**config.mk**
```make
export PLATFORM = ihp-sg13g2
export DESIGN_NAME = interrupt_arbiter
export DESIGN_NICKNAME = d
export VERILOG_FILES = /design/src/rtl/interrupt_arbiter.sv
export SDC_FILE = /design/constraint.sdc
export NUM_CORES = 1
export LEC_CHECK = 0
export BUFFER_PORTS_ARGS = -buffer_cell sg13g2_buf_2
export CORE_MARGIN = 20
export CORE_UTILIZATION = 45
export DETAILED_ROUTE_END_ITERATION = 6
export PLACE_DENSITY = 0.8
export SETUP_SLACK_MARGIN = 0.2
export SLEW_MARGIN = 15
export SYNTH_ARGS = -nofsm -noshare
export SYNTH_HDL_FRONTEND = slang
export SYNTH_SLANG_ARGS = --single-unit
```
**constraint.sdc**
```tcl
create_clock -name clock -period 1.6 [get_ports clock]
set_clock_uncertainty 0.15 [all_clocks]
set_input_delay 0.32 -clock clock [delete_from_list [all_inputs] [get_ports clock]]
set_output_delay 0.32 -clock clock [all_outputs]
set_load 0.02 [all_outputs]
```
**src/rtl/interrupt_arbiter.sv**
```systemverilog
// interrupt_arbiter: latches rising-edge interrupts, masks them and hands the lowest-index winner to the interrupt-control block.
// Define INT_SYNC_EN to pass irq through a 2-flop synchronizer before edge detection.
module interrupt_arbiter (
    input  logic        clock,
    input  logic        reset,
    input  logic [15:0] irq,
    input  logic        glob_en,
    input  logic        mask_we,
    input  logic [15:0] mask_wdata,
    input  logic        int_ack,
    output logic        int_en,
    output logic [3:0]  int_val,
    output logic [15:0] pending,
    output logic [15:0] mask
);
    typedef enum logic [1:0] {IDLE, REQ, HOLD} state_t;
    state_t state, state_next;
    logic hold_cnt, hold_next;
    logic [1:0] arm;
    logic [3:0] val_next, winner;
    logic [15:0] sample, prev, edges, eligible, clr;
`ifdef INT_SYNC_EN
    localparam logic [1:0] ARM_DONE = 2'd3;
    logic [15:0] sync1, sync2;
    always_ff @(posedge clock or posedge reset) begin
        if (reset) begin
            sync1 <= '0;
            sync2 <= '0;
        end else begin
            sync1 <= irq;
            sync2 <= sync1;
        end
    end
    assign sample = sync2;
`else
    localparam logic [1:0] ARM_DONE = 2'd1;
    assign sample = irq;
`endif
    // Edges are suppressed until the delayed copy holds real post-reset data, so a line held high through release is not seen as an edge.
    assign edges = (arm == ARM_DONE) ? (sample & ~prev) : '0;
    assign eligible = pending & mask;
    assign int_en = (state == REQ);
    always_comb begin
        winner = '0;
        for (int i = 15; i >= 0; i--)
            if (eligible[i]) winner = 4'(i);
    end
    always_comb begin
        state_next = state;
        hold_next = 1'b0;
        val_next = int_val;
        clr = '0;
        case (state)
            IDLE: if (glob_en && |eligible) begin
                state_next = REQ;
                val_next = winner;
            end
            REQ: if (int_ack) begin
                state_next = HOLD;
                clr = 16'(1) << int_val;
            end else if (!glob_en) state_next = IDLE;
            HOLD: begin
                hold_next = 1'b1;
                if (hold_cnt) state_next = IDLE;
            end
            default: state_next = IDLE;
        endcase
    end
    always_ff @(posedge clock or posedge reset) begin
        if (reset) begin
            state <= IDLE;
            hold_cnt <= 1'b0;
            int_val <= '0;
            pending <= '0;
            mask <= '0;
            prev <= '0;
            arm <= '0;
        end else begin
            state <= state_next;
            hold_cnt <= hold_next;
            int_val <= val_next;
            // A fresh edge wins over the acknowledge clear of the same line.
            pending <= (pending & ~clr) | edges;
            if (mask_we) mask <= mask_wdata;
            prev <= sample;
            if (arm != ARM_DONE) arm <= arm + 2'd1;
        end
    end
endmodule

```
Yosys cells after proc, flatten, opt, wreduce, memory -nomap -nowiden. Index checks and enable logic that the tools add are counted.

Add/sub/neg operators: 1. Equal/unequal tests: 7. Shift-type cells: 1. Mux-type cells: 25. Bitwise operators: 6. Reductions and logical operators: 5.

Operators by type and width (count): 4-bit two-way mux (16); 16-bit AND (3); 16-bit two-way mux (3); 16-bit NOT (2); 16-bit OR (1); 16-bit OR reduction (1); 1-bit by 4-bit left shift with 16-bit output, first input constant (1); 2-bit two-way mux (4); 2-bit one-hot mux with 3 select lines (1); 2-bit by 1-bit == test with 1-bit output, second input constant (2); 2-bit inequality test, second input constant (2); 3-bit inequality test, second input constant (1); 3-bit AND reduction (1); 2-bit by 1-bit adder with 2-bit output, second input constant (1); 2-bit == test, second input constant (1); 2-bit zero test (1); 2-bit by 1-bit inequality test with 1-bit output, second input constant (1); 2-bit AND reduction (1); 1-bit logical AND (1); 1-bit two-way mux (1).

Flip-flop bits (word level): 57. Input port bits: 37. Output and inout bits: 37. Word-level logic and storage cells: 52.

Longest topological paths before layout. Gate-level depths: netlist of the first run.

Depth after elaboration: 17. Depth in mapped cells: 6. Depth with buffers taken out: 5.

Worst setup path after synthesis of the first run. No wires, ideal clock.

Kind: register -> register. Start point: reg mask[6]. End point: reg int_val[0]. Library setup time: 122 ps. Data arrival time: 919 ps. Required time: 1328 ps. Setup slack: 408 ps. Cell stages (with the launch flop): 6. Path buffers: 1. Clock period less this slack: 1192 ps. Cell sequence: dfrbpq_1 -> a22oi_1 -> nand4_1 -> o21ai_1 -> buf_2 -> mux2_1.

Cells in the longest elaborated chain, start to end: 8. Elaborated cells on any way between the ends: 11. Those cells by class: mux (7); bitwise (1); reduce/logical (3).

Ends and longest elaborated chain: from (decl) (line 14) `output logic [15:0] mask`; from (signal assigned) (line 84) `if (mask_we) mask <= mask_wdata;`; 16-bit AND * (line 41) `assign eligible = pending & mask;`; 4-bit two-way mux (7 in series) (line 46) `if (eligible[i]) winner = 4'(i);`; to (signal assigned) (line 81) `int_val <= val_next;`; to (decl) (line 12) `output logic [3:0] int_val,`.

Mark *: on every way between the ends. The rest lies on a longest branch, timed or not. A chain may end at the register's enable or synchronous reset.

Worst setup path after layout of the first run.
Start point: reg state[0]. End point: out int_en.

Cells in the longest elaborated chain, start to end: 1.

Ends and longest elaborated chain: from (decl) (line 17) `state_t state, state_next;`; from (signal assigned) (line 79) `state <= state_next;`; 2-bit by 1-bit == test with 1-bit output (line 42) `assign int_en = (state == REQ);`; to (decl) (line 11) `output logic int_en,`.

Every way passes these cells.

==> results.sh, run 1 <==
export IMPL_status="complete, but fails checks"
export IMPL_violations="fanout limit"
export IMPL_place_detailed_hpwl_um=7430
export IMPL_core_area_um2=8800
export IMPL_clock_latency_ps=330
export IMPL_cp_startpoint="state[0]"
export IMPL_crit_type="register to primary output"
export IMPL_syn_area_per_cell_um2=21.1
export IMPL_vias_per_cell=5.89
export IMPL_slew_viol_final=0
export IMPL_antenna_cells=0
export IMPL_maxSlewHeadroom=0.898
export IMPL_pin_count=74
export IMPL_final_common_cell="buf_2"
export IMPL_rrSetupSlack_ps=330
export IMPL_start_util=0.483
export IMPL_share_comb_of_total_power=0.142
export IMPL_ant_nets=0
export IMPL_r2r_end="int_val[0]"
export IMPL_cpMaxStageDelayCell="dfrbpq_1"
export IMPL_grt_use_total=0.0701
export IMPL_grt_overflow=0
export IMPL_core_rowCount=24
export IMPL_powerDensity_nw_per_um2=680
export IMPL_clkSlewWorstSetupHoldPaths_ps=30
export IMPL_first_pass_iters=4
export IMPL_p_switching_w=0.000841
export IMPL_die_y_um=137
export IMPL_grt_max_degree=17
export IMPL_cts_tree="built"
export IMPL_crit_chain="nor2b_1, buf_2"
export IMPL_fp_dieW_um=137
export IMPL_synth_cell_area_um2=4250
export IMPL_fin_crit_ps=1330
export IMPL_drt_initial_drc_count=99
export IMPL_grt_pass1_wl_um=14200
export IMPL_cts_buffers=17
export IMPL_cpPeakStageDelay_ps=200
export IMPL_maxCapViolations=0
export IMPL_fmax_mhz=750
export IMPL_layout_common_cells="74 x buf_2, 57 x dfrbpq_1, 41 x o21ai_1"
export IMPL_internal_power_w=0.00308
export IMPL_htree_levels=4
export IMPL_tightest_slew_ps=255
export IMPL_netlist_instances=201
export IMPL_antenna_found_initial=0
export IMPL_syn_to_final_growth_pct=35.6
export IMPL_rr_startpoint="mask[6]"
export IMPL_cts_root_buf="buf_4"
export IMPL_clock_power_share=0.302
export IMPL_min_to="mask[15]"
export IMPL_cp_required_ps=1130
export IMPL_fin_util=0.655
export IMPL_yosysSeqAreaShare=0.658
export IMPL_wl_um=9310
export IMPL_hp_start="mask_wdata[15]"
export IMPL_synth_nets=238
export IMPL_fin_crit_sh=0.834
export IMPL_die_area_um2=18800
export IMPL_critPathCaptureType="primary output"
export IMPL_finalSetupTns_ps=0
export IMPL_hold_path_class="input port to register"
export IMPL_synth_cell_type_count=19
export IMPL_port_buffers=73
export IMPL_grt_setup_unrepaired="false"
export IMPL_dr_total_vias=1943
export IMPL_synth_seq_cells=57
export IMPL_cp_start_kind="register"
export IMPL_power_frac_seq=0.557
export IMPL_drv_fanout=1
export IMPL_critPathMaxFanout=4
export IMPL_p_sw_frac=0.215
export IMPL_drive_gt1_frac=0.285
export IMPL_irDropWorstVdd_mv=9.36
export IMPL_synth_warnings=1
export IMPL_wl_per_cell_um=28.2
export IMPL_cts_sinks=57
export IMPL_grt_pass1_vias=2072
export IMPL_route_detailed_drc=0
export IMPL_gp_congestion=0.534
export IMPL_r2r_worst_path_cells=5
export IMPL_arrival_ps=860
export IMPL_final_nets=362
export IMPL_tapCellCount=0
export IMPL_p_leak_nw=238
export IMPL_hold_path_cell_count=2
export IMPL_final_setup_viol_count=0
export IMPL_max_clock_path_buffers=2
export IMPL_finalHoldViolCount=0
layer usage:
layer / share of wire / vias up / track usage / wire, µm
Metal5: 0 / - / 0 / 0
Metal3: 0.44 / 57 / 0.107 / 4110
Metal1: - / 1019 / - / -
Metal2: 0.51 / 867 / 0.179 / 4760
Metal4: 0.048 / 0 / 0.00441 / 447
worst max-delay path: cells and delay by family (launching register included):
kind,cells,cell delay [ps]
AND/OR/NAND/NOR,1,190
buffers and inverters,1,150
flip-flops,1,200
worst max path at each step:
| stage | to | slack (ps) | cells past startpoint |
|---|---|---|---|
| 5_1_grt | int_en | 220 | 2 |
| 2_1_floorplan | int_val[0] | 410 | 5 |
| 3_3_place_gp | int_val[0] | 300 | 4 |
| 6_report | int_en | 270 | 2 |
| 3_5_place_dp | int_val[0] | 230 | 4 |
| 4_1_cts | int_en | 260 | 2 |
timing repair:
| action | 4_1_cts | 5_1_grt |
|---|---|---|
| hold buffers | 16 | 2 |
| hold endpoints to repair | 16 | 2 |
| gates resized for setup | 0 | 0 |
| setup buffers | 2 | 0 |
| endpoints found under the setup margin | 1 | 0 |
synth_stat cells:
| library cell | n | share of area |
|---|---|---|
| or2_1 | 1 | 0.0021 |
| buf_2 | 1 | 0.0021 |
| nand2_1 | 16 | 0.027 |
| nor3_1 | 1 | 0.0021 |
| mux2_1 | 17 | 0.073 |
| nor2_1 | 1 | 0.0017 |
| o21ai_1 | 41 | 0.088 |
| dfrbpq_1 | 57 | 0.66 |
| nand2b_1 | 21 | 0.045 |
| a21oi_1 | 1 | 0.0021 |
| and2_1 | 5 | 0.011 |
| nor2b_1 | 2 | 0.0043 |
| a221oi_1 | 3 | 0.010 |
| nand3_1 | 2 | 0.0043 |
| buf_1 | 3 | 0.0051 |
| nand4_1 | 6 | 0.015 |
| a22oi_1 | 13 | 0.033 |
| inv_1 | 8 | 0.010 |
| nand3b_1 | 2 | 0.0060 |
power groups by stage:
stage / Clock [W] / Sequential [W] / Combinational, W
after detailed placement: 0 / 0.00219 / 0.000522
after floorplan: 0 / 0.00223 / 0.000240
after global placement: 0 / 0.00218 / 0.000518
after CTS: 0.00120 / 0.00218 / 0.000559
final: 0.00118 / 0.00218 / 0.000555
after global routing: 0.00126 / 0.00220 / 0.000603
final cells by class:
cell class              count  area, µm²
flip-flops and latches     57       2790
clock inverters             7       38.1
clock buffers              17        392
fillers                   421       3040
inverters                   8       45.4
repair buffers            109       1110
multi-input cells         132       1380
sequential cells by signal, summed over array words and instances, names as in the netlist:
name / count
arm: 2
hold_cnt: 1
state: 2
prev: 16
int_val: 4
pending: 16
mask: 16
logic make-up after synthesis:
| logic type | after synthesis | synth area share |
|---|---|---|
| and+or+nand+nor | 57 | 0.119 |
| AOI/OAI and AO/OA | 58 | 0.133 |
| DFF | 57 | 0.658 |
| muxes | 17 | 0.0727 |
| buffers and inverters | 12 | 0.0175 |
through the flow:
stage | setup WS [ps] | cells | hold slack, ps | cell area [µm²] | total power [W]
after floorplan | 408 | 201 | 89.9 | 4250 | 0.00247
after detailed placement | 231 | 286 | 111 | 5020 | 0.00272
after CTS | 260 | 328 | 15.6 | 5730 | 0.00394
after global routing | 219 | 330 | 4.52 | 5760 | 0.00406
after global placement | 305 | 286 | 98.9 | 5020 | 0.00270
final | 266 | 330 | 33.3 | 5760 | 0.00392
(Power assumes the default switching activity.)
==> run 2, diff against run 1 <==
- ABC_AREA: unset -> 1
- PLACE_DENSITY: 0.8 -> 0.77
- clock period: 1.6 -> 1.31 ns (I/O delays scaled with it)
==> results.sh, run 2 <==
export IMPL_final_setup_viol_count=0
export IMPL_vias_per_cell=5.37
export IMPL_total_power_w=0.00518
export IMPL_fillers=375
export IMPL_power_frac_seq=0.514
export IMPL_status="complete, but fails checks"
export IMPL_start_util=0.471
export IMPL_wl_um=10200
export IMPL_yosysSeqAreaShare=0.640
export IMPL_slew_viol_final=0
export IMPL_netlist_instances=216
export IMPL_clkSlewWorstSetupHoldPaths_ps=30
export IMPL_internal_power_w=0.00405
export IMPL_synth_warnings=1
export IMPL_regArea_um2=2840
export IMPL_synth_area_leaders="dfrbpq_1 64%, nand2_1 7.0%, mux2_1 6.2%"
export IMPL_layout_common_cells="65 x buf_2, 36 x nand2_2, 36 x buf_8"
export IMPL_drt_initial_drc_count=113
export IMPL_p_sw_frac=0.219
export IMPL_arrival_ps=1280
export IMPL_clock_power_share=0.289
export IMPL_antenna_cells=0
export IMPL_crit_family="simple AND/OR/NAND/NOR gates"
export IMPL_antenna_found_initial=0
export IMPL_rrSetupSlack_ps=100
export IMPL_route_detailed_drc=0
export IMPL_ys_flop_type="dfrbpq_1"
export IMPL_grt_max_degree=17
export IMPL_critPathCaptureType="register"
export IMPL_hold_path_class="input port to register"
export IMPL_crit_chain="nand2_2, inv_2, nand2_2, nand2_2, nand2_2, nand2_2, nand2_2, nand2_2, nand2_2, nand2_2, nand2_2, nand2_2, nand2_2, nand2_2, nand2_2, nand2_2, nand2_2, nand2_1"
export IMPL_synth_cell_type_count=21
export IMPL_hold_slack_ps=41.0
export IMPL_cts_root_buf="buf_4"
export IMPL_clock_latency_ps=330
export IMPL_grt_pass1_wl_um=14200
export IMPL_p_switching_w=0.00113
export IMPL_fin_crit_ps=1210
export IMPL_synth_commonest_cells="57 x dfrbpq_1, 42 x nand2_1, 21 x o21ai_1, 18 x nand2_2, 17 x nand3b_1"
export IMPL_fin_util=0.728
export IMPL_place_detailed_hpwl_um=7290
export IMPL_finalHoldViolCount=0
export IMPL_share_comb_of_total_power=0.196
export IMPL_multi_input_area_um2=1540
export IMPL_cts_tree="built"
export IMPL_critPathMaxFanout=2
export IMPL_synth_seq_cells=57
export IMPL_grt_setup_unrepaired="true"
export IMPL_powerDensity_nw_per_um2=769
export IMPL_core_rowCount=25
export IMPL_critPathMostFrequentCell="nand2_2"
export IMPL_syn_to_final_growth_pct=54.5
export IMPL_rr_startpoint="mask[15]"
export IMPL_irDropWorstVdd_mv=7.88
export IMPL_htree_levels=4
export IMPL_violations="fanout limit"
export IMPL_critical_path_buf_inv_count=1
export IMPL_cp_start_kind="register"
export IMPL_fin_crit_sh=0.927
export IMPL_min_to="mask[13]"
export IMPL_synth_top_area_share=0.640
export IMPL_die_y_um=138
export IMPL_drive_gt1_frac=0.458
export IMPL_ant_nets=0
export IMPL_reg_top3="mask: 16 flops, pending: 16 flops, prev: 16 flops"
export IMPL_r2r_end="int_val[0]"
export IMPL_tapCellCount=0
export IMPL_hold_path_cell_count=2
export IMPL_fp_dieW_um=138
export IMPL_first_pass_iters=4
export IMPL_r2r_worst_path_cells=18
export IMPL_grt_overflow=0
export IMPL_cpPeakStageDelay_ps=190
export IMPL_wl_metal4_um=337
export IMPL_pin_count=74
export IMPL_cts_buffers=17
export IMPL_syn_area_per_cell_um2=20.2
export IMPL_finalSetupTns_ps=0
export IMPL_cp_required_ps=1370
export IMPL_wl_metal2_um=5580
export IMPL_die_area_um2=19200
export IMPL_dr_total_vias=2062
export IMPL_drv_fanout=1
export IMPL_p_leak_nw=229
export IMPL_crit_type="register to register"
export IMPL_grt_use_total=0.0705
export IMPL_maxCapViolations=0
export IMPL_port_buffers=73
export IMPL_final_nets=411
export IMPL_fmax_mhz=824
export IMPL_wl_per_cell_um=26.7
export IMPL_yosys_area_top_type="dfrbpq_1"
export IMPL_tightest_slew_ps=234
export IMPL_cpMaxStageDelayCell="dfrbpq_2"
export IMPL_core_area_um2=9250
export IMPL_final_common_cell="buf_2"
export IMPL_maxSlewHeadroom=0.907
export IMPL_wl_metal3_um=4320
export IMPL_synth_cell_area_um2=4360
export IMPL_grt_pass1_vias=2047
export IMPL_synth_nets=253
export IMPL_gp_congestion=0.533
export IMPL_yosysMostFrequentCell="dfrbpq_1"
export IMPL_cts_sinks=57
export IMPL_max_clock_path_buffers=2
export IMPL_hp_start="mask_we"
-- run 2: cell types whose count changed after synthesis, moves of 3 or more --
cell	before	now
inv_2	0	3
a221oi_1	3	0
a22oi_1	13	1
nor2b_1	2	5
nand2_2	0	18
nand2_1	16	42
nand4_1	6	1
o21ai_1	41	21
nand3b_1	2	17
and2_1	5	0
nand3_1	2	11
nand2b_1	21	2
-- run 2: cell families after synthesis --
logic type             Yosys count  share of synthesized area
flip-flops                      57                      0.640
AND/OR/NAND/NOR                102                      0.217
AO/OA/AOI/OAI                   24                     0.0512
buffers and inverters           17                     0.0246
multiplexers                    16                     0.0670
-- run 2: stage by stage --
| stage | setup WS (ps) | cells | cell area [µm²] |
|---|---|---|---|
| 2_1_floorplan | 165 | 216 | 4400 |
| 3_3_place_gp | 83.7 | 303 | 5170 |
| 3_5_place_dp | 82.8 | 303 | 5170 |
| 4_1_cts | 91.1 | 372 | 6290 |
| 5_1_grt | 23.7 | 384 | 6740 |
| 6_report | 96.2 | 384 | 6740 |
-- run 2: worst max-delay path by stage --
stage                       endpoint        start  cells past startpoint
after CTS                 int_val[0]  pending[15]                     18
after detailed placement  int_val[0]  pending[15]                     18
after floorplan           int_val[0]     mask[15]                     18
after global routing      int_val[0]     mask[15]                     18
after global placement    int_val[0]  pending[15]                     18
final                     int_val[0]     mask[15]                     18
-- run 2: area by class of cell --
class,instances,area share
clock buffers,22,0.0636
clock inverters,7,0.00566
inverters,12,0.0116
multi-input cells,142,0.229
flip-flops and latches,57,0.421
repair buffers,144,0.269
-- run 2: worst reg2reg max path, delay by kind of cell, from the launching register on --
family                 cells  stage delay (ps)
buffers and inverters      1               30
flip-flops                 1              190
AND/OR/NAND/NOR           17              710
-- run 2: per-layer routing --
metal / global-route usage / share of wire
Metal5: 0 / 0
Metal4: 0 / 0.033
Metal3: 0.108 / 0.42
Metal2: 0.183 / 0.54
-- run 2: power by group through the flow --
stage | sequential, W | combinational, W | clock [W]
floorplan | 0.00272 | 0.000330 | 0
global placement | 0.00265 | 0.000679 | 0
detailed placement | 0.00266 | 0.000689 | 0
CTS | 0.00265 | 0.000815 | 0.00152
global route | 0.00268 | 0.00108 | 0.00161
finish | 0.00267 | 0.00102 | 0.00150
-- run 2: repair_timing --
item,in CTS,in global routing
pin swaps,4,7
gates resized for setup,12,50
hold endpoints to repair,50,0
cloned,0,0
endpoints found under the setup margin,25,38
setup buffers,6,12
hold buffers,34,0
==> run 3, diff against run 2 <==
- ABC_AREA: 1 -> unset
- PLACE_DENSITY: 0.77 -> 0.83
==> results.sh, run 3 (synthesized netlist as in run 1, its figures left out) <==
export IMPL_clkSlewWorstSetupHoldPaths_ps=30
export IMPL_grt_pass1_wl_um=16800
export IMPL_fmax_mhz=772
export IMPL_antenna_found_initial=0
export IMPL_maxCapViolations=0
export IMPL_antenna_cells=0
export IMPL_fin_cells=387
export IMPL_critPathMaxFanout=5
export IMPL_critPathCaptureType="register"
export IMPL_violations="fanout limit"
export IMPL_reg_top3="mask: 16 flops, pending: 16 flops, prev: 16 flops"
export IMPL_fp_dieW_um=137
export IMPL_critical_path_buf_inv_count=1
export IMPL_final_common_cell="buf_2"
export IMPL_first_pass_iters=4
export IMPL_grt_pass1_vias=2365
export IMPL_crit_chain="a22oi_1, nand4_1, o21ai_1, buf_1, mux2_1"
export IMPL_wl_metal3_um=4840
export IMPL_wl_per_cell_um=31.7
export IMPL_drt_initial_drc_count=187
export IMPL_irDropWorstVdd_mv=7.67
export IMPL_tapCellCount=0
export IMPL_grt_use_total=0.0833
export IMPL_core_rowCount=24
export IMPL_fin_crit_sh=0.988
export IMPL_grt_setup_unrepaired="true"
export IMPL_clock_latency_ps=330
export IMPL_setup_slack_ps=15.1
export IMPL_cp_required_ps=1380
export IMPL_p_leak_nw=208
export IMPL_grt_overflow=0
export IMPL_hold_path_class="input port to register"
export IMPL_gp_congestion=0.542
export IMPL_wl_metal2_um=6370
export IMPL_cts_buffers=17
export IMPL_cpMaxStageDelayCell="dfrbpq_2"
export IMPL_htree_levels=4
export IMPL_fin_crit_ps=1290
export IMPL_place_ws_ps=19.0
export IMPL_final_setup_viol_count=0
export IMPL_dp_cells=290
export IMPL_crit_family="compound AO/OA/AOI/OAI gates"
export IMPL_maxSlewHeadroom=0.896
export IMPL_route_detailed_drc=0
export IMPL_cts_sinks=57
export IMPL_total_power_w=0.00530
export IMPL_layout_common_cells="59 x buf_2, 45 x buf_8, 43 x buf_1"
export IMPL_slew_viol_final=0
export IMPL_dr_total_vias=2415
export IMPL_wl_metal4_um=1060
export IMPL_port_buffers=73
export IMPL_place_detailed_hpwl_um=7790
export IMPL_cpPeakStageDelay_ps=200
export IMPL_core_area_um2=8800
export IMPL_final_nets=411
export IMPL_cp_start_kind="register"
export IMPL_finalSetupTns_ps=0
export IMPL_wl_um=12300
export IMPL_start_util=0.483
export IMPL_arrival_ps=1360
export IMPL_cts_tree="built"
export IMPL_drv_fanout=1
export IMPL_ant_nets=0
export IMPL_pin_count=74
export IMPL_status="complete, but fails checks"
export IMPL_grt_max_degree=17
export IMPL_drive_gt1_frac=0.390
export IMPL_fin_util=0.778
export IMPL_vias_per_cell=6.24
export IMPL_tightest_slew_ps=261
export IMPL_finalHoldViolCount=0
export IMPL_die_area_um2=18800
export IMPL_crit_type="register to register"
export IMPL_max_clock_path_buffers=2
export IMPL_syn_to_final_growth_pct=61.2
export IMPL_die_y_um=137
export IMPL_powerDensity_nw_per_um2=774
export IMPL_cts_root_buf="buf_4"
## run 3: cell types whose count changed in the layout (fill, tap and decap cells not counted), sizes merged, moves of 9 or more
cell	previous run	this run
a22oi	1	13
buf	132	149
nand2	60	16
nand2b	2	21
nand3	11	2
nand3b	17	2
o21ai	21	41
## run 3: layout make-up
| cell class | count | area, µm² |
|---|---|---|
| repair buffers | 158 | 2040 |
| inverters | 8 | 49.0 |
| clock buffers | 25 | 450 |
| fillers | 286 | 1950 |
| clock inverters | 7 | 38.1 |
| flip-flops and latches | 57 | 2860 |
| multi-input cells | 132 | 1400 |
## run 3: power breakdown
group,total (W),switching (W),internal [W]
Sequential,0.00273,0.000165,0.00257
Clock,0.00157,0.000565,0.00100
Combinational,0.000998,0.000471,0.000527
## run 3: path summary, 6_finish.rpt
kind	startpoint	cells after the start	to	slack (ps)
setup reg to reg	mask[3]	5	int_val[0]	20
min in group asynchronous	reset	3	prev[14]	390
setup / recovery	mask[3]	5	int_val[0]	20
max in group asynchronous	reset	5	pending[14]	250
hold / removal	int_ack	3	state[0]	50
hold reg to reg	arm[0]	1	arm[1]	120
## run 3: layer usage
metal	global-route usage	vias to the layer above	share of wire
Metal1	-	1134	-
Metal4	0.00979	4	0.086
Metal3	0.119	159	0.39
Metal5	0	-	0.0020
Metal2	0.218	1118	0.52
## run 3: worst register-to-register path, delay by kind of cell, from the launching register on
kind	cells	stage delay, ps
AND/OR/NAND/NOR	1	190
flip-flops	1	200
multiplexers	1	160
AO/OA/AOI/OAI	2	350
buffers and inverters	1	130
## run 3: per-stage QoR
step | area (µm²) | hold slack (ps)
global route | 6840 | 38.4
floorplan | 4280 | 89.9
global placement | 5070 | 98.6
CTS | 6480 | 3.61
finish | 6840 | 47.4
detailed placement | 5070 | 106
## run 3: timing repair
| item | 4_1_cts | 5_1_grt |
|---|---|---|
| setup endpoints to repair | 20 | 41 |
| endpoints found under the hold margin | 50 | 0 |
| pin swaps | 11 | 20 |
| setup buffers | 19 | 12 |
| hold buffers | 34 | 0 |
| gates resized for setup | 32 | 33 |
| gates cloned | 0 | 0 |
